File: config.mk
export PLATFORM = ihp-sg13g2
export DESIGN_NAME = pipe_hazard_unit
export DESIGN_NICKNAME = d
export VERILOG_FILES = /design/src/rtl/pipe_hazard_unit.sv
export SDC_FILE = /design/constraint.sdc
export NUM_CORES = 1
export LEC_CHECK = 0
export BUFFER_PORTS_ARGS = -buffer_cell sg13g2_buf_2
export CAP_MARGIN = 15
export CELL_PAD_IN_SITES_DETAIL_PLACEMENT = 0
export CELL_PAD_IN_SITES_GLOBAL_PLACEMENT = 1
export CORE_UTILIZATION = 37
export DETAILED_ROUTE_END_ITERATION = 12
export PLACE_DENSITY = 0.87
export SKIP_CTS_REPAIR_TIMING = 1
export SLEW_MARGIN = 20
export SYNTH_ARGS = -nofsm -noshare
export SYNTH_HDL_FRONTEND = slang
export SYNTH_SLANG_ARGS = --single-unit
File: constraint.sdc
create_clock -name CLK -period 1.94 [get_ports CLK]
set_input_delay 0.097 -clock CLK [delete_from_list [all_inputs] [get_ports CLK]]
set_output_delay 0.097 -clock CLK [all_outputs]
set_load 0.005 [all_outputs]
File: src/rtl/pipe_hazard_unit.sv
// pipe_hazard_unit
//   Hazard and forwarding controller for the pipelined CPU core. A scoreboard
//   tracks every in-flight instruction past ID (stage 1 = EX .. STAGES = WB).
//   For the instruction in ID it raises a load-use stall, flushes IF/ID on a
//   redirect, and registers the forwarding selects used by the EX operand muxes.
//
//   Optional feature: define HAZARD_STATS_EN to build the saturating
//   stall/flush statistics counters; otherwise both count ports read 0.
//
// Ports
//   CLK, RST          clock, asynchronous active-low reset
//   adv               pipeline advance enable
//   id_valid          ID holds a real instruction
//   id_src1/2         source register ids, id_src1/2_used: operand is read
//   id_dst, id_we     destination register id and write enable
//   id_is_load        result comes from memory
//   redirect          jump/taken branch; the ID instruction is wrong-path
//   stall             hold PC and IF/ID, bubble into EX
//   flush_ifid        replace IF/ID with a NOP on this advance
//   ex_fwd1/2_sel     EX operand source: 0 = ID read value, k = result of stage k
//   stall_cnt         advances taken while stalled
//   flush_cnt         advances taken while flushing
module pipe_hazard_unit #(
    parameter int STAGES     = 3,
    parameter int LOAD_STAGE = 2,
    parameter int REG_W      = 4,
    parameter int SEL_W      = $clog2(STAGES + 1)
) (
    input  logic             CLK,
    input  logic             RST,
    input  logic             adv,
    input  logic             id_valid,
    input  logic [REG_W-1:0] id_src1,
    input  logic [REG_W-1:0] id_src2,
    input  logic             id_src1_used,
    input  logic             id_src2_used,
    input  logic [REG_W-1:0] id_dst,
    input  logic             id_we,
    input  logic             id_is_load,
    input  logic             redirect,
    output logic             stall,
    output logic             flush_ifid,
    output logic [SEL_W-1:0] ex_fwd1_sel,
    output logic [SEL_W-1:0] ex_fwd2_sel,
    output logic [15:0]      stall_cnt,
    output logic [15:0]      flush_cnt
);

    localparam int unsigned NS = unsigned'(STAGES);
    localparam int unsigned LS = unsigned'(LOAD_STAGE);

    logic [STAGES:1] e_valid;
    logic [STAGES:1] e_we;
    logic [STAGES:1] e_load;
    logic [REG_W-1:0] e_dst [1:STAGES];

    logic [SEL_W-1:0] m1, m2;
    logic             lu1, lu2;
    logic [SEL_W-1:0] nxt_sel1, nxt_sel2;
    logic             bubble;

    // Scan from the oldest stage down to EX so the youngest matching
    // producer (smallest k) is the one that sticks.
    always_comb begin
        m1  = '0;
        m2  = '0;
        lu1 = 1'b0;
        lu2 = 1'b0;
        for (int unsigned k = NS; k > 0; k--) begin
            if (e_valid[k] && e_we[k] && id_src1_used && (e_dst[k] == id_src1)) begin
                m1  = SEL_W'(k);
                // Load data exists only past LOAD_STAGE; the consumer in EX
                // would see the load at stage k+1, so k+1 <= LOAD_STAGE is too early.
                lu1 = e_load[k] && (k < LS);
            end
            if (e_valid[k] && e_we[k] && id_src2_used && (e_dst[k] == id_src2)) begin
                m2  = SEL_W'(k);
                lu2 = e_load[k] && (k < LS);
            end
        end
    end

    // A producer in the last stage has already written the register file
    // (write-before-read), so the ID read value is current.
    always_comb begin
        nxt_sel1 = '0;
        nxt_sel2 = '0;
        if ((m1 != '0) && (m1 < SEL_W'(NS))) nxt_sel1 = m1 + SEL_W'(1);
        if ((m2 != '0) && (m2 < SEL_W'(NS))) nxt_sel2 = m2 + SEL_W'(1);
    end

    assign stall      = id_valid & (lu1 | lu2) & ~redirect;
    assign flush_ifid = redirect;
    assign bubble     = redirect | stall | ~id_valid;

    always_ff @(posedge CLK or negedge RST) begin
        if (!RST) begin
            e_valid     <= '0;
            e_we        <= '0;
            e_load      <= '0;
            for (int unsigned k = 1; k <= NS; k++) e_dst[k] <= '0;
            ex_fwd1_sel <= '0;
            ex_fwd2_sel <= '0;
        end else if (adv) begin
            for (int unsigned k = NS; k > 1; k--) begin
                e_valid[k] <= e_valid[k-1];
                e_we[k]    <= e_we[k-1];
                e_load[k]  <= e_load[k-1];
                e_dst[k]   <= e_dst[k-1];
            end
            if (bubble) begin
                e_valid[1]  <= 1'b0;
                e_we[1]     <= 1'b0;
                e_load[1]   <= 1'b0;
                e_dst[1]    <= '0;
                ex_fwd1_sel <= '0;
                ex_fwd2_sel <= '0;
            end else begin
                e_valid[1]  <= 1'b1;
                e_we[1]     <= id_we;
                e_load[1]   <= id_is_load;
                e_dst[1]    <= id_dst;
                ex_fwd1_sel <= nxt_sel1;
                ex_fwd2_sel <= nxt_sel2;
            end
        end
    end

`ifdef HAZARD_STATS_EN
    always_ff @(posedge CLK or negedge RST) begin
        if (!RST) begin
            stall_cnt <= '0;
            flush_cnt <= '0;
        end else if (adv) begin
            if (stall && (stall_cnt != '1)) stall_cnt <= stall_cnt + 16'd1;
            if (flush_ifid && (flush_cnt != '1)) flush_cnt <= flush_cnt + 16'd1;
        end
    end
`else
    assign stall_cnt = '0;
    assign flush_cnt = '0;
`endif

endmodule

==> results of run 1 <==
cells in the mapped netlist (2+ instances only):
library cell,n,area (µm²)
buf_1,34,247
dfrbpq_1,17,833
xor2_1,9,131
a21o_1,8,102
nor2b_1,8,72.6
xnor2_1,7,102
mux2_1,5,90.7
nand2b_1,5,45.4
nand2_1,3,21.8
nand4_1,3,32.7
nor3_2,3,49.0
a21oi_1,2,18.1
and2_1,2,18.1
nand3_1,2,18.1
nor3_1,2,18.1
o21ai_1,2,18.1
power breakdown:
group	switching [µW]	internal (µW)
clock	83.9	99.2
combinational	39.2	40.0
sequential	11.0	496
total	134	636
sequential cells by signal, indices dropped and copies added, names as in the netlist:
signal       flops
e_dst            8
e_we             2
e_valid          2
ex_fwd2_sel      2
ex_fwd1_sel      2
e_load           1
kinds of logic after synthesis:
group | after synthesis | share of synthesized area [%]
simple gates | 34 | 17.8
other cells | 1 | 0.376
compound gates | 12 | 7.14
buf+inv | 36 | 13.8
mux | 6 | 5.73
xor+xnor | 16 | 12.0
flops | 17 | 43.1
through the flow:
step	area (µm²)	setup slack [ns]	hold WS (ns)
after floorplan	2160	1.01	0.194
after global placement	2170	0.822	0.269
after detailed placement	2170	0.809	0.274
after CTS	2260	0.732	0.0810
after global routing	2260	0.644	0.0765
final	2260	0.730	0.0849
area by class of cell:
class,instances,area (µm²)
Fill cell,296,2640
Timing Repair Buffer,31,272
Clock inverter,3,16.3
Inverter,1,5.44
Clock buffer,5,72.6
Tie cell,32,232
Sequential cell,17,833
Multi-Input combinational cell,68,826
worst paths after layout:
check                               start        endpoint  cells past startpoint
setup / recovery                e_dst[11]           stall                      6
hold / removal                        RST       e_dst[10]                      1
setup reg to reg                 e_dst[9]       e_load[1]                      6
hold reg to reg            ex_fwd2_sel[0]  ex_fwd2_sel[0]                      2
max in group asynchronous             RST  ex_fwd1_sel[1]                      2
min in group CLK                id_dst[1]        e_dst[9]                      2
critical path, cell delays in order, from the launching register on:
cell,delay (ns)
dfrbpq_1,0.23
xnor2_1,0.12
nand3_1,0.16
or2_1,0.17
a21oi_1,0.08
and2_1,0.10
buf_2,0.07
per-layer routing:
metal	part of all wire [%]	track usage, %
Metal5	0	0
Metal4	0.74	0
Metal3	42	7.04
Metal2	57	12.6
==> results_dict.tcl, run 1 <==
set metrics [dict create \
    status "complete, no violations" \
    most-common-layout-cells "tielo (32), buf_2 (26), dfrbpq_1 (17), xor2_1 (9)" \
    startpoint_type "flop" \
    synth.distinct_cells 26 \
    die_y_um 107 \
    arrival_ns 1.11 \
    skew_ns 0.00137 \
    crit_fanout 4 \
    setup_violations 0 \
    gp_congestion 0.539 \
    endpoint_kind "output pin" \
    fin_nets 177 \
    maxCapViolCount 0 \
    cts_made_buffers 5 \
    finalSetupTns_ns 0 \
    rsz0062_at_grt "no" \
    drv_slew 0 \
    ys_seq_elements 17 \
    viasPerCell 4.81 \
    avgSynthCellArea_um2 15.8 \
    finalCritPeriodShare_pct 62.4 \
    clkSlewWorstSetupHoldPaths_ns 0.04 \
    grt_pass1_vias 816 \
    synth_warnings 1 \
    routed_wl_um 3780 \
    insertion_delay_ns 0.18 \
    fin_cells 157 \
    leakage_uw 0.175 \
    max_freq_ghz 0.826 \
    core_area_um2 4900 \
    reg2reg_slack_ns 0.80 \
    drt_pass1_iterations 4 \
    antenna_found_initial 0 \
    place.detailed.hpwl_um 3250 \
    numClockSinks 17 \
    p_per_area_nw_per_um2 341 \
    antenna_cells 0 \
    maxSlewHeadroom_pct 91.2 \
    area_delta_synth_final_pct 16.8 \
    synth_cells 122 \
    die_area_um2 11500 \
    drc 0 \
    utilization_pct 46.1 \
    root_buffer "buf_4" \
    tap_cells 0 \
    power_uw 770 \
    synth-main-ff-cell "dfrbpq_1" \
    initial_core_util_pct 39.4 \
    drv_fanout 0 \
    num_rows 18 \
    required_ns 1.84 \
    routed-wl-metal4_um 28 \
    port_buffers 26 \
    antenna_left 0 \
    dpl.cell_count 149 \
    seq_area_frac_synth_pct 43.1 \
    vias 755 \
    die_width_um 107 \
    wl_per_cell_um 24.1 \
    htreeDepth 2 \
    worstMarginPinSlew_ns 0.220 \
    io_pins 59 \
    hold_viol_final 0 \
    final_common_cell "tielo" \
    grt_pass1_wl_um 5610 \
    wl_metal3_um 1590 \
    layout-drive-gt1-share_pct 23.6 \
    clock_path_buffers 2 \
    max-vdd-ir-drop_mv 2.31 \
    grt_use_total_pct 4.73 \
    grt_start_max_net_pins 9 \
    cts_tree "done" \
    hp-class "in -> async" \
    drtIter0Drc 36 \
    crit_type "reg -> out" \
    syn_area_um2 1930 \
    grt-ovfl-total 0 \
    drt-metal2-wl_um 2170 \
    min_period_ns 1.21 \
]
Note: power is estimated with default switching activity, not from simulation.
==> run 2, diff against run 1 <==
--- a/config.mk
+++ b/config.mk
@@ -9,9 +9,9 @@
 export CAP_MARGIN = 15
 export CELL_PAD_IN_SITES_DETAIL_PLACEMENT = 0
 export CELL_PAD_IN_SITES_GLOBAL_PLACEMENT = 1
-export CORE_UTILIZATION = 37
+export CORE_UTILIZATION = 31
 export DETAILED_ROUTE_END_ITERATION = 12
-export PLACE_DENSITY = 0.87
+export PLACE_DENSITY = 0.78
 export SKIP_CTS_REPAIR_TIMING = 1
 export SLEW_MARGIN = 20
 export SYNTH_ARGS = -nofsm -noshare
==> constraint.sdc (replaced) <==
create_clock -name CLK -period 1.1 [get_ports CLK]
set_input_delay 0.055 -clock CLK [delete_from_list [all_inputs] [get_ports CLK]]
set_output_delay 0.055 -clock CLK [all_outputs]
set_load 0.005 [all_outputs]
==> run 2 against run 1 <==
The flow now finishes with violations (setup timing). Register-to-register slack got worse by 0.72 ns. Cell area rose by 4.0%. Global-route usage fell by 0.40 points. Worst setup slack got worse by 0.73 ns. Sequential power rose by 77%. Clock skew rose by 0.0019 ns. Critical path type unchanged. Largest cell class unchanged. Highest routed layer unchanged.
==> results_dict.tcl, run 2 (synthesis results as in run 1) <==
set metrics [dict create \
    vias 800 \
    drt_pass1_iterations 4 \
    insertion_delay_ns 0.18 \
    rr_worst_depth 6 \
    gp_congestion 0.529 \
    antenna_left 0 \
    startpoint_type "flop" \
    fill_cells 382 \
    place.detailed.hpwl_um 3340 \
    path_cells "xor2_1, nor3_2, buf_2, nand2_2, a21oi_2, and2_1, buf_2" \
    final_common_cell "tielo" \
    viasPerCell 4.82 \
    core_area_um2 5910 \
    violations "setup timing" \
    htreeDepth 2 \
    p_per_area_nw_per_um2 584 \
    grt_pass1_wl_um 5930 \
    numClockSinks 17 \
    drv_fanout 0 \
    maxSlewHeadroom_pct 90.9 \
    max_freq_ghz 0.905 \
    antenna_found_initial 0 \
    wl_per_cell_um 24.2 \
    setup_ws_ns -0.00495 \
    timing.rr.end "e_dst[10]" \
    setup_violations 1 \
    required_ns 1.04 \
    most-common-layout-cells "tielo (32), buf_2 (27), dfrbpq_1 (13), buf_1 (12), xor2_1 (9)" \
    rsz0062_at_grt "yes" \
    num_rows 20 \
    slowest_stage "dfrbpq_2" \
    regMostFlops "e_dst" \
    place_area_um2 2180 \
    power_uw 1370 \
    fin_area_um2 2350 \
    maxCapViolCount 0 \
    grt_pass1_vias 893 \
    grt_use_total_pct 4.34 \
    grt-ovfl-total 0 \
    cts_made_buffers 5 \
    hp-class "in -> reg" \
    leakage_uw 0.232 \
    routed_wl_um 4020 \
    utilization_pct 39.7 \
    die_y_um 114 \
    hold_depth 2 \
    status "complete, but fails checks" \
    holdPathEnd "e_dst[11]" \
    initial_core_util_pct 32.7 \
    whs_ns 0.0557 \
    fin_nets 186 \
    clock_path_buffers 2 \
    cts_tree "done" \
    endpoint_kind "output pin" \
    clkSlewWorstSetupHoldPaths_ns 0.04 \
    die_width_um 114 \
    layout-drive-gt1-share_pct 27.1 \
    worstMarginPinSlew_ns 0.229 \
    max-vdd-ir-drop_mv 8.29 \
    drv_slew 0 \
    die_area_um2 13000 \
    fin_cells 166 \
    hp-start "id_dst[3]" \
    largest_reg_flops 8 \
    io_pins 59 \
    root_buffer "buf_4" \
    r2r-start "e_dst[9]" \
    skew_ns 0.00331 \
    crit_type "reg -> out" \
    area_delta_synth_final_pct 21.5 \
    finalCritPeriodShare_pct 100 \
    drc 0 \
    port_buffers 26 \
    cp_slowest_stage_delay_ns 0.20 \
    antenna_cells 0 \
    grt_start_max_net_pins 9 \
    tap_cells 0 \
    drtIter0Drc 37 \
    min_period_ns 1.10 \
    cpMostUsedCell "buf_2" \
    dpl.cell_count 150 \
    hold_viol_final 0 \
    arrival_ns 1.05 \
    crit_fanout 4 \
    reg2reg_slack_ns 0.08 \
]
[run 2: cell type report]
cell class / count / area (µm²) / share of cell area [%]
timing repair buffer: 40 / 347 / 14.8
inverter: 1 / 5.44 / 0.232
clock inverter: 3 / 16.3 / 0.696
clock buffer: 5 / 72.6 / 3.09
tie: 32 / 232 / 9.89
sequential: 17 / 840 / 35.8
multi-input combinational: 68 / 835 / 35.5
[run 2: metrics by stage]
step / TNS (ns) / setup slack, ns
2_1_floorplan: 0 / 0.172
3_5_place_dp: 0 / 0.0280
4_1_cts: -0.0743 / -0.0743
5_1_grt: -0.101 / -0.101
6_report: -0.00495 / -0.00495
3_3_place_gp: 0 / 0.0420
[run 2: worst max path at each step]
stage	start	endpoint	slack, ns	cells after the start
5_1_grt	e_dst[10]	stall	-0.10	7
6_report	e_dst[10]	stall	-0.005	7
3_5_place_dp	e_dst[9]	e_load[1]	0.03	6
3_3_place_gp	e_dst[9]	e_dst[8]	0.04	6
4_1_cts	e_dst[8]	stall	-0.07	6
2_1_floorplan	e_dst[9]	e_dst[10]	0.17	5
[run 2: worst max-delay path: cells and delay by family (launching register included)]
| kind | cells | cell delay (ns) |
|---|---|---|
| buf+inv | 2 | 0.20 |
| simple gates | 3 | 0.28 |
| compound gates | 1 | 0.06 |
| flops | 1 | 0.20 |
| xor+xnor | 1 | 0.12 |
[run 2: routing by layer]
layer | vias up | GRT usage, % | wire [µm]
Metal4 | 0 | 0 | 104
Metal1 | 438 | - | -
Metal5 | - | 0 | 0
Metal2 | 346 | 10.9 | 2210
Metal3 | 16 | 6.94 | 1700
[run 2: where the power goes]
| group | internal, µW | switching [µW] | total (µW) |
|---|---|---|---|
| registers | 878 | 18.6 | 897 |
| clock network | 175 | 149 | 324 |
| logic | 76.2 | 73.2 | 149 |
==> run 3, diff against run 2 <==
--- a/config.mk
+++ b/config.mk
@@ -5,6 +5,7 @@
 export SDC_FILE = /design/constraint.sdc
 export NUM_CORES = 1
 export LEC_CHECK = 0
+export ABC_AREA = 1
 export BUFFER_PORTS_ARGS = -buffer_cell sg13g2_buf_2
 export CAP_MARGIN = 15
 export CELL_PAD_IN_SITES_DETAIL_PLACEMENT = 0
==> run 3 against run 2 <==
The run still ends with setup timing unresolved. Wire length up 3.5%. Utilization down 0.46 points. Synthesized cell count up 15%. Largest cell class is now multi-input gates. Cell count up 17%. Clock-buffer cell count unchanged. First-iteration DRC count up 43%. Sequential share of layout area down 2.1 points. Hold slack worse by 0.019 ns. Sequential power about the same. Register-to-register slack worse by 0.099 ns.
==> results_dict.tcl, run 3 <==
set metrics [dict create \
    status "complete, but fails checks" \
    violations "setup timing" \
    arrival_ns 1.19 \
    ys_seq_elements 17 \
    power_uw 1380 \
    antenna_cells 0 \
    root_buffer "buf_4" \
    die_y_um 116 \
    regMostFlops "e_dst" \
    routed-wl-metal4_um 47 \
    yosys.area.top_type "dfrbpq_1" \
    reg2reg_slack_ns -0.02 \
    grt_use_total_pct 4.26 \
    path_delay_family "buffers and inverters" \
    seq_area_frac_synth_pct 41.1 \
    seqPwrFrac_pct 65.2 \
    p_per_area_nw_per_um2 551 \
    max_freq_ghz 0.894 \
    swShare_pct 18.0 \
    port_buffers 26 \
    maxSlewHeadroom_pct 90.8 \
    synth_common_cells "buf_1 (34), nand2_1 (22), dfrbpq_1 (17)" \
    syn_area_um2 2030 \
    synth_warnings 1 \
    crit_type "reg -> reg" \
    switchingPower_uw 248 \
    hold_depth 3 \
    die_area_um2 13400 \
    most-common-layout-cells "tielo (32), buf_2 (27), buf_1 (25), nand2_1 (22), nand3_1 (14)" \
    crit_fanout 3 \
    setup_violations 1 \
    layout-drive-gt1-share_pct 27.2 \
    die_width_um 116 \
    synth-main-ff-cell "dfrbpq_1" \
    drtIter0Drc 53 \
    synth_cells 140 \
    timing.rr.end "e_we[1]" \
    synth_most_common_cell "buf_1" \
    fin_nets 215 \
    required_ns 1.17 \
    viasPerCell 4.48 \
    drt_pass1_iterations 4 \
    drc 0 \
    antenna_left 0 \
    htreeDepth 2 \
    hold_viol_final 0 \
    drv_slew 0 \
    leakage_uw 0.250 \
    synth_top_area_share_pct 41.1 \
    tap_cells 0 \
    cpMostUsedCell "buf_1" \
    fin_cells 195 \
    power_frac_comb_pct 11.0 \
    wl_metal3_um 1830 \
    grt-ovfl-total 0 \
    grt_pass1_wl_um 6070 \
    max-vdd-ir-drop_mv 5.66 \
    dpl.cell_count 166 \
    core_area_um2 6360 \
    io_pins 59 \
    cp_slowest_stage_delay_ns 0.19 \
    cts_tree "done" \
    antenna_found_initial 0 \
    initial_core_util_pct 31.9 \
    endpoint_kind "flop" \
    gp_congestion 0.546 \
    holdPathEnd "e_dst[9]" \
    clock_path_buffers 2 \
    grt_pass1_vias 944 \
    slowest_stage "dfrbpq_2" \
    skew_ns 0.00611 \
    startpoint_type "flop" \
    finalCritPeriodShare_pct 102 \
    worstMarginPinSlew_ns 0.231 \
    final_common_cell "tielo" \
    wl_per_cell_um 21.3 \
    utilization_pct 39.2 \
    setup_ws_ns -0.0190 \
    hp-class "in -> reg" \
    vias 874 \
    avgSynthCellArea_um2 14.5 \
    min_period_ns 1.12 \
    rsz0062_at_grt "yes" \
    rr_worst_depth 13 \
    maxCapViolCount 0 \
    path_cells "buf_1, buf_1, buf_1, buf_1, buf_1, buf_1, buf_1, buf_1, buf_1, buf_1, buf_1, nand2_1, nand2_1" \
    grt_start_max_net_pins 9 \
    routed_wl_um 4160 \
    insertion_delay_ns 0.19 \
    synth.distinct_cells 20 \
    drv_fanout 0 \
    finalSetupTns_ns -0.0190 \
    p_int_uw 1130 \
    cp_num_buf_inv 11 \
    r2r-start "e_we[1]" \
    clkPwrFrac_pct 23.8 \
    place_ws_ns 0.107 \
    numClockSinks 17 \
    hp-start "id_dst[1]" \
    place.detailed.hpwl_um 3290 \
    area_delta_synth_final_pct 23.2 \
    synth_area_leaders "dfrbpq_1 (41%), buf_1 (12%), nand2_1 (7.9%)" \
    num_rows 21 \
    drt-metal2-wl_um 2280 \
    largest_reg_flops 8 \
    cts_made_buffers 5 \
    clkSlewWorstSetupHoldPaths_ns 0.04 \
]
-- run 3: cell count changes after synthesis, sizes merged, moves of 3 or more --
cell | previous run | this run
nor3 | 5 | 2
a21o | 8 | 0
nor2 | 1 | 8
nand2b | 5 | 0
nand4 | 3 | 0
nand3 | 2 | 14
nor2b | 8 | 5
nand2 | 4 | 30
-- run 3: routing by layer --
layer | global-route usage (%) | vias to the layer above | part of all wire, %
Metal1 | - | 499 | -
Metal2 | 11.1 | 366 | 55
Metal3 | 6.53 | 9 | 44
Metal4 | 0 | 0 | 1.1
Metal5 | 0 | - | 0
-- run 3: power by group through the flow --
| stage | Sequential, µW | Combinational, µW | Clock [µW] |
|---|---|---|---|
| after global routing | 899 | 171 | 368 |
| final | 897 | 152 | 327 |
| after global placement | 903 | 133 | 0 |
| after CTS | 894 | 134 | 335 |
| after detailed placement | 904 | 133 | 0 |
| after floorplan | 899 | 107 | 0 |
-- run 3: cells by family after synthesis --
| group | share of synthesized area [%] |
|---|---|
| other | 0.358 |
| AOI/OAI and AO/OA | 0.895 |
| muxes | 4.57 |
| buffers and inverters | 15.8 |
| DFF | 41.1 |
| xor gates and xnor gates | 11.5 |
| and+or+nand+nor | 25.9 |
-- run 3: area by class of cell --
| type | count | area (µm²) |
|---|---|---|
| fill | 423 | 3870 |
| clock inverter | 3 | 16.3 |
| sequential | 17 | 842 |
| inverter | 3 | 16.3 |
| timing repair buffer | 53 | 450 |
| clock buffer | 5 | 72.6 |
| tie | 32 | 232 |
| multi-input combinational | 82 | 867 |
-- run 3: stage by stage --
step	cell area, µm²	hold WS, ns
after floorplan	2250	0.134
after global placement	2240	0.228
after detailed placement	2240	0.228
after CTS	2320	0.0310
after global routing	2500	0.0349
final	2500	0.0364
-- run 3: worst reg2reg max path, stage delays in order, from the launching register on --
cell and delay (ns):
dfrbpq_2 0.19, buf_1 0.07, buf_1 0.07, buf_1 0.07
buf_1 0.07, buf_1 0.07, buf_1 0.06, buf_1 0.06
buf_1 0.06, buf_1 0.06, buf_1 0.07, buf_1 0.07
nand2_1 0.05, nand2_1 0.03
-- run 3: worst max path at each step --
| stage | from | endpoint | slack [ns] | cells after the start |
|---|---|---|---|---|
| after floorplan | e_dst[9] | e_dst[10] | 0.24 | 9 |
| after global placement | e_we[1] | stall | 0.13 | 10 |
| after detailed placement | e_dst[9] | e_dst[10] | 0.11 | 9 |
| after CTS | e_dst[9] | stall | -0.10 | 9 |
| after global routing | e_we[1] | e_we[1] | -0.10 | 13 |
| final | e_we[1] | e_we[1] | -0.02 | 13 |
